### config.mk
export PLATFORM = ihp-sg13g2
export DESIGN_NAME = next_pc_predictor
export DESIGN_NICKNAME = d
export VERILOG_FILES = /design/src/rtl/next_pc_predictor.sv
export SDC_FILE = /design/constraint.sdc
export NUM_CORES = 2
export LEC_CHECK = 0
export BUFFER_PORTS_ARGS = -buffer_cell sg13g2_buf_4
export CORE_MARGIN = 18
export CORE_UTILIZATION = 45
export CTS_CLUSTER_SIZE = 4
export DETAILED_ROUTE_END_ITERATION = 10
export SLEW_MARGIN = 15
export SYNTH_ARGS = -nofsm -noshare
export SYNTH_HDL_FRONTEND = slang
export SYNTH_SLANG_ARGS = --single-unit
### constraint.sdc
create_clock -name clk -period 3.1 [get_ports clk]
set_input_delay 0.31 -clock clk [delete_from_list [all_inputs] [get_ports clk]]
set_output_delay 0.31 -clock clk [all_outputs]
set_load 0.01 [all_outputs]
### src/rtl/next_pc_predictor.sv
`default_nettype none
// ============================================================================
// next_pc_predictor : fetch PC register with direct-mapped BTB + 2-bit counters
// Rev 1.0
// ============================================================================
module next_pc_predictor #(
  parameter int              XLEN      = 32,
  parameter int              BTB_DEPTH = 16,
  parameter logic [XLEN-1:0] RESET_PC  = '0
) (
  input  logic            clk,
  input  logic            rst,
  input  logic            stall,
  output logic [XLEN-1:0] pc,
  output logic [XLEN-1:0] pred_next,
  output logic            pred_taken,
  input  logic            ex_valid,
  input  logic [XLEN-1:0] ex_pc,
  input  logic [XLEN-1:0] ex_pred_next,
  input  logic [5:0]      ex_opcode,
  input  logic            ex_branch,
  input  logic            ex_jump,
  input  logic            ex_jal,
  input  logic            ex_jr,
  input  logic [XLEN-1:0] ex_ext_imm,
  input  logic [25:0]     ex_target,
  input  logic [XLEN-1:0] ex_rd1,
  input  logic [XLEN-1:0] ex_rd2,
  output logic            flush
);

  localparam int C_IDX  = $clog2(BTB_DEPTH);
  localparam int C_TAGW = XLEN - C_IDX - 2;
  localparam logic [5:0] C_OP_BEQ = 6'b000100;
  localparam logic [5:0] C_OP_BNE = 6'b000101;

  logic [XLEN-1:0]   pc_q, pc_d;
  logic              flush_q, flush_d;
  logic              valid_q [BTB_DEPTH];
  logic [C_TAGW-1:0] tag_q   [BTB_DEPTH];
  logic [XLEN-1:0]   tgt_q   [BTB_DEPTH];
  logic [1:0]        ctr_q   [BTB_DEPTH];

  // Fetch-side lookup
  logic [C_IDX-1:0]  f_idx;
  logic [C_TAGW-1:0] f_tag;
  logic              f_hit;

  assign f_idx      = pc_q[C_IDX+1:2];
  assign f_tag      = pc_q[XLEN-1:C_IDX+2];
  assign f_hit      = valid_q[f_idx] && (tag_q[f_idx] == f_tag);
  assign pred_taken = f_hit && ctr_q[f_idx][1];
  assign pred_next  = pred_taken ? tgt_q[f_idx] : pc_q + XLEN'(4);

  // Execute-side resolution
  logic [C_IDX-1:0]  e_idx;
  logic [C_TAGW-1:0] e_tag;
  logic              e_hit, cond, taken, mispredict, is_jmp;
  logic [XLEN-1:0]   p4, actual;
  logic [1:0]        ctr_nxt;

  assign e_idx  = ex_pc[C_IDX+1:2];
  assign e_tag  = ex_pc[XLEN-1:C_IDX+2];
  assign e_hit  = valid_q[e_idx] && (tag_q[e_idx] == e_tag);
  assign p4     = ex_pc + XLEN'(4);
  assign cond   = ((ex_opcode == C_OP_BEQ) && (ex_rd1 == ex_rd2)) ||
                  ((ex_opcode == C_OP_BNE) && (ex_rd1 != ex_rd2));
  assign is_jmp = ex_jump | ex_jal | ex_jr;

  always_comb begin
    actual = p4;
    if (ex_jr)
      actual = ex_rd1;
    else if (ex_jump | ex_jal)
      actual = {ex_pc[XLEN-1:28], ex_target, 2'b00};
    else if (ex_branch && cond)
      actual = p4 + {ex_ext_imm[XLEN-3:0], 2'b00};
  end

  assign taken      = (actual != p4);
  assign mispredict = ex_valid && (actual != ex_pred_next);

  always_comb begin
    ctr_nxt = ctr_q[e_idx];
    if (taken && ctr_q[e_idx] != 2'b11)
      ctr_nxt = ctr_q[e_idx] + 2'd1;
    else if (!taken && ctr_q[e_idx] != 2'b00)
      ctr_nxt = ctr_q[e_idx] - 2'd1;
  end

  // A redirect from execute always beats a stall: the fetched stream is wrong anyway.
  always_comb begin
    pc_d    = pc_q;
    flush_d = 1'b0;
    if (mispredict) begin
      pc_d    = actual;
      flush_d = 1'b1;
    end else if (!stall) begin
      pc_d = pred_next;
    end
  end

  always_ff @(posedge clk) begin
    if (rst) begin
      pc_q    <= RESET_PC;
      flush_q <= 1'b0;
    end else begin
      pc_q    <= pc_d;
      flush_q <= flush_d;
    end
  end

  always_ff @(posedge clk) begin
    if (rst) begin
      for (int i = 0; i < BTB_DEPTH; i++) begin
        valid_q[i] <= 1'b0;
        tag_q[i]   <= '0;
        tgt_q[i]   <= '0;
        ctr_q[i]   <= 2'b01;
      end
    end else if (ex_valid) begin
      if (is_jmp) begin
        valid_q[e_idx] <= 1'b1;
        tag_q[e_idx]   <= e_tag;
        tgt_q[e_idx]   <= actual;
        ctr_q[e_idx]   <= 2'b11;
      end else if (ex_branch) begin
        if (e_hit) begin
          ctr_q[e_idx] <= ctr_nxt;
          if (taken)
            tgt_q[e_idx] <= actual;
        end else if (taken) begin
          valid_q[e_idx] <= 1'b1;
          tag_q[e_idx]   <= e_tag;
          tgt_q[e_idx]   <= actual;
          ctr_q[e_idx]   <= 2'b10;
        end
      end else if (e_hit && mispredict) begin
        // Non-control instruction predicted as taken: stale/aliased entry.
        valid_q[e_idx] <= 1'b0;
      end
    end
  end

  assign pc    = pc_q;
  assign flush = flush_q;

  logic unused_imm_hi;
  assign unused_imm_hi = &{1'b0, ex_ext_imm[XLEN-1:XLEN-2]};

endmodule
`default_nettype wire

==> impl_metrics.prom <==
# TYPE chip_impl_metric gauge
chip_impl_info{name="run_status",value="complete, but fails checks"} 1
chip_impl_info{name="failed_checks",value="max-fanout violations, negative setup slack"} 1
chip_impl_metric{name="cp_data_arrival_time",unit="ns"} 3.96
chip_impl_metric{name="critical_path.n_buffers_inverters",unit=""} 14
chip_impl_metric{name="number_of_antenna_violations_at_the_first_check_in_global_routing",unit=""} 3
chip_impl_metric{name="start_util",unit="%"} 45.1
chip_impl_metric{name="floorplan.rows",unit=""} 136
chip_impl_info{name="synth.cells.most_frequent",value="sg13g2_nand2_1, sg13g2_o21ai_1, sg13g2_dfrbpq_1"} 1
chip_impl_metric{name="powerDensity",unit="nW/um^2"} 267
chip_impl_metric{name="post_dp_cell_area",unit="um^2"} 139000
chip_impl_metric{name="tritoncts.num_buffers",unit=""} 335
chip_impl_info{name="worst_path_dominant_cell_family",value="buffers and inverters"} 1
chip_impl_metric{name="area_fraction_in_compound_gates_after_synthesis",unit="%"} 11.7
chip_impl_info{name="synth_area_leaders",value="sg13g2_dfrbpq_1, sg13g2_mux4_1, sg13g2_nand2_1, sg13g2_o21ai_1, sg13g2_buf_8"} 1
chip_impl_metric{name="design.core.area",unit="um^2"} 265000
chip_impl_metric{name="hold_viol_final",unit=""} 0
chip_impl_metric{name="die_height",unit="um"} 551
chip_impl_metric{name="port-buffer-count",unit=""} 263
chip_impl_info{name="timing.hold.worst.class",value="input port to flop"} 1
chip_impl_metric{name="final_min_period_over_clock_period",unit="%"} 118
chip_impl_metric{name="synth_xor_area_share",unit="%"} 3.09
chip_impl_metric{name="maximum_number_of_pins_on_one_net_before_global_route_repair",unit=""} 17
chip_impl_info{name="ys.flop_type",value="sg13g2_dfrbpq_1"} 1
chip_impl_metric{name="hpwlAfterDp",unit="um"} 255000
chip_impl_metric{name="dp_slack",unit="ns"} -1.30
chip_impl_metric{name="post_synth_and_or_nand_nor_area_fraction",unit="%"} 19.3
chip_impl_metric{name="synth_cell_types",unit=""} 39
chip_impl_metric{name="clock_tree.htree_level_count",unit=""} 6
chip_impl_metric{name="fill_cells",unit=""} 12536
chip_impl_metric{name="cts.reportedPaths.clkPinSlew",unit="ns"} 0.02
chip_impl_metric{name="post-route-cell-area",unit="um^2"} 164000
chip_impl_metric{name="detail_route.iter0.violations",unit=""} 4748
chip_impl_metric{name="cts.sink_count",unit=""} 1013
chip_impl_info{name="critPathKind",value="input port to flop"} 1
chip_impl_metric{name="critical_path_required",unit="ns"} 3.40
chip_impl_metric{name="fanout_violations",unit=""} 1
chip_impl_metric{name="timing.clock.skew",unit="ns"} 0.0156
chip_impl_metric{name="route.metal3.wl",unit="um"} 139000
chip_impl_info{name="post-synth-top-count-cell",value="sg13g2_nand2_1"} 1
chip_impl_metric{name="path_depth",unit=""} 31
chip_impl_metric{name="drive_gt1_share",unit="%"} 19.8
chip_impl_metric{name="regToRegSetupSlack",unit="ns"} -0.33
chip_impl_metric{name="synth.mux.area_fraction",unit="%"} 15.0
chip_impl_info{name="critical_path.reg2reg.endpoint",value="pc[11]$_SDFFE_PP0P_"} 1
chip_impl_metric{name="synth_sequential_area_ratio",unit="%"} 41.6
chip_impl_info{name="holdCritStartpoint",value="rst"} 1
chip_impl_info{name="unrepaired_setup_endpoints_after_global_routing",value="true"} 1
chip_impl_metric{name="timing.final.max_slew_violations",unit=""} 0
chip_impl_metric{name="area_fraction_of_the_dominant_cell_type_after_synthesis",unit="%"} 41.6
chip_impl_metric{name="r2r.worst_path.cells",unit=""} 28
chip_impl_metric{name="critical_path.max_fanout",unit=""} 5
chip_impl_metric{name="die_area",unit="um^2"} 304000
chip_impl_metric{name="vias",unit=""} 62181
chip_impl_metric{name="min_period",unit="ns"} 3.66
chip_impl_metric{name="max_freq",unit="MHz"} 273
chip_impl_metric{name="vdd.ir_drop.worst",unit="mV"} 10.2
chip_impl_metric{name="routed_wire_length",unit="um"} 335000
chip_impl_info{name="ctsRootBufferMaster",value="sg13g2_buf_16"} 1
chip_impl_metric{name="yosys_register_bits",unit=""} 1013
chip_impl_metric{name="final_core_utilization",unit="%"} 62.1
chip_impl_metric{name="cts-hold-fix-buffers",unit=""} 0
chip_impl_metric{name="total_global_route_track_usage",unit="%"} 13.7
chip_impl_metric{name="synth.cell_area",unit="um^2"} 119000
chip_impl_info{name="critical_path.most_common_cell",value="sg13g2_buf_4"} 1
chip_impl_metric{name="drt-wirelength-per-cell",unit="um"} 34.1
chip_impl_metric{name="cp_slowest_stage_delay",unit="ns"} 0.26
chip_impl_metric{name="ios",unit=""} 266
chip_impl_metric{name="global_route_wire_length_before_repair",unit="um"} 482000
chip_impl_info{name="setup.worst_path.end_class",value="flop"} 1
chip_impl_metric{name="die-width",unit="um"} 551
chip_impl_metric{name="timing.final.ws_setup",unit="ns"} -0.558
chip_impl_metric{name="cap_viol_max_count",unit=""} 0
chip_impl_info{name="synth_top_cell_by_area",value="sg13g2_dfrbpq_1"} 1
chip_impl_metric{name="maximum_number_of_buffers_from_clock_root_to_sink",unit=""} 4
chip_impl_metric{name="static-leakage-power",unit="nW"} 7800
chip_impl_metric{name="worstMarginPinSlew",unit="ns"} 0.576
chip_impl_metric{name="ant_nets",unit=""} 0
chip_impl_metric{name="antenna_cells_inserted",unit=""} 0
chip_impl_metric{name="wl_metal4",unit="um"} 26700
chip_impl_info{name="crit_path_top_delay_cell",value="sg13g2_a221oi_1"} 1
chip_impl_metric{name="hold_slack",unit="ns"} 0.0883
chip_impl_info{name="startpoint",value="ex_rd1[11]"} 1
chip_impl_metric{name="final_net_count",unit=""} 10004
chip_impl_metric{name="viasPerCell",unit=""} 6.34
chip_impl_info{name="cp-endpoint",value="tag_q[15][11]$_SDFFCE_PN0P_"} 1
chip_impl_metric{name="area_growth_syn_to_layout",unit="%"} 37.6
chip_impl_metric{name="first_global_vias",unit=""} 60326
chip_impl_metric{name="overflow",unit=""} 0
chip_impl_metric{name="first_pass_iters",unit=""} 5
chip_impl_info{name="critical_path.startpoint_type",value="input port"} 1
chip_impl_metric{name="synthesis.yosys.warnings",unit=""} 1
chip_impl_metric{name="post-route-drc-count",unit=""} 0
chip_impl_metric{name="synthesis.instances",unit=""} 7103
chip_impl_metric{name="setup_viol",unit=""} 1045
chip_impl_metric{name="detail_route.wirelength.metal2",unit="um"} 167000
chip_impl_metric{name="timing.max_slew.rel_slack",unit="%"} 77.0
chip_impl_metric{name="clk_latency",unit="ns"} 0.43
chip_impl_info{name="tritoncts",value="built"} 1
chip_impl_metric{name="place_congestion",unit=""} 0.559
chip_impl_metric{name="tapcell.inserted",unit=""} 0
chip_impl_metric{name="postSynthAreaPerCell",unit="um^2"} 16.8
chip_impl_info{name="dominant_combinational_cell_family_by_area_after_synthesis",value="simple AND/OR/NAND/NOR gates"} 1
[final cells by class]
cell class / instances / area [um^2] / area share (%)
Multi-Input combinational cell: 5107 / 60600 / 36.9
Sequential cell: 1013 / 49600 / 30.2
Inverter: 97 / 528 / 0.322
Clock inverter: 2 / 12.7 / 0.00773
Tie cell: 1013 / 7350 / 4.48
Clock buffer: 337 / 15300 / 9.31
Timing Repair Buffer: 2237 / 30800 / 18.8
[flip-flops by register name, summed over array words and instances (netlist names), named ones only]
signal / cells
pc: 32
tag_q: 416
ctr_q: 32
tgt_q: 512
flush: 1
valid_q: 16
[power by group]
group | internal, W | switching, W | total [W]
Clock | 0.0158 | 0.00575 | 0.0215
Combinational | 0.00207 | 0.00211 | 0.00418
Sequential | 0.0180 | 0.000134 | 0.0182
Total | 0.0359 | 0.00799 | 0.0439
[layout by cell type, fill, tap and decap left out, types with 37 or more instances in the layout]
cell type	Yosys	final
sg13g2_buf_8	184	290
sg13g2_nand2_2	2	439
sg13g2_a22oi_1	51	51
sg13g2_buf_1	513	1206
sg13g2_buf_16	15	519
sg13g2_and2_1	75	74
sg13g2_buf_2	95	207
sg13g2_a221oi_1	68	68
sg13g2_nor3_1	127	116
sg13g2_mux2_1	107	103
sg13g2_tiehi	1	1013
sg13g2_o21ai_1	1081	1081
sg13g2_a21oi_2	16	49
sg13g2_nand2_1	1986	1549
sg13g2_mux4_1	418	418
sg13g2_nor4_1	56	37
sg13g2_buf_4	78	352
sg13g2_xor2_1	101	101
sg13g2_xnor2_1	153	153
sg13g2_inv_1	97	98
sg13g2_a21oi_1	208	175
sg13g2_nand4_1	84	84
sg13g2_dfrbpq_1	1013	1011
sg13g2_nand3_1	98	98
sg13g2_nor2b_1	68	67
sg13g2_nor2_1	170	157
[per-stage QoR]
| stage | setup TNS (ns) | std cells | total power (W) |
|---|---|---|---|
| floorplan | -101.29 | 8115 | 0.0207 |
| global placement | -957.43 | 9224 | 0.0220 |
| detailed placement | -1026.38 | 9225 | 0.0221 |
| CTS | -229.08 | 9763 | 0.0437 |
| global route | -539.75 | 9806 | 0.0447 |
| finish | -462.32 | 9806 | 0.0439 |
[logic make-up after synthesis]
family / after synthesis
simple gates: 2869
compound gates: 1459
flops: 1013
buf+inv: 982
mux: 525
xor+xnor: 254
other cells: 1
[layer usage]
layer	vias up	share of wire, %	track usage (%)
Metal1	30195	-	-
Metal2	29109	50	33.7
Metal3	2781	41	20.7
Metal4	96	8.0	1.46
Metal5	-	0.53	0.208
[timing repair]
action                                 in CTS  in global routing
endpoints found under the hold margin       0                  0
gates resized for setup                   646                252
setup buffers                             204                 53
pin swaps                                 336                172
setup endpoints to repair                1046               1046
[worst min-delay path by stage]
stage,end,slack (ns),cells past startpoint
global route,pc[30]$_SDFFE_PP0P_,0.01,2
global placement,tgt_q[10][12]$_SDFFCE_PN0P_,0.28,2
floorplan,tgt_q[12][9]$_SDFFCE_PN0P_,0.27,2
detailed placement,tgt_q[8][15]$_SDFFCE_PN0P_,0.28,2
CTS,pc[27]$_SDFFE_PP0P_,0.02,2
finish,pc[30]$_SDFFE_PP0P_,0.09,2
(Power assumes the default switching activity.)
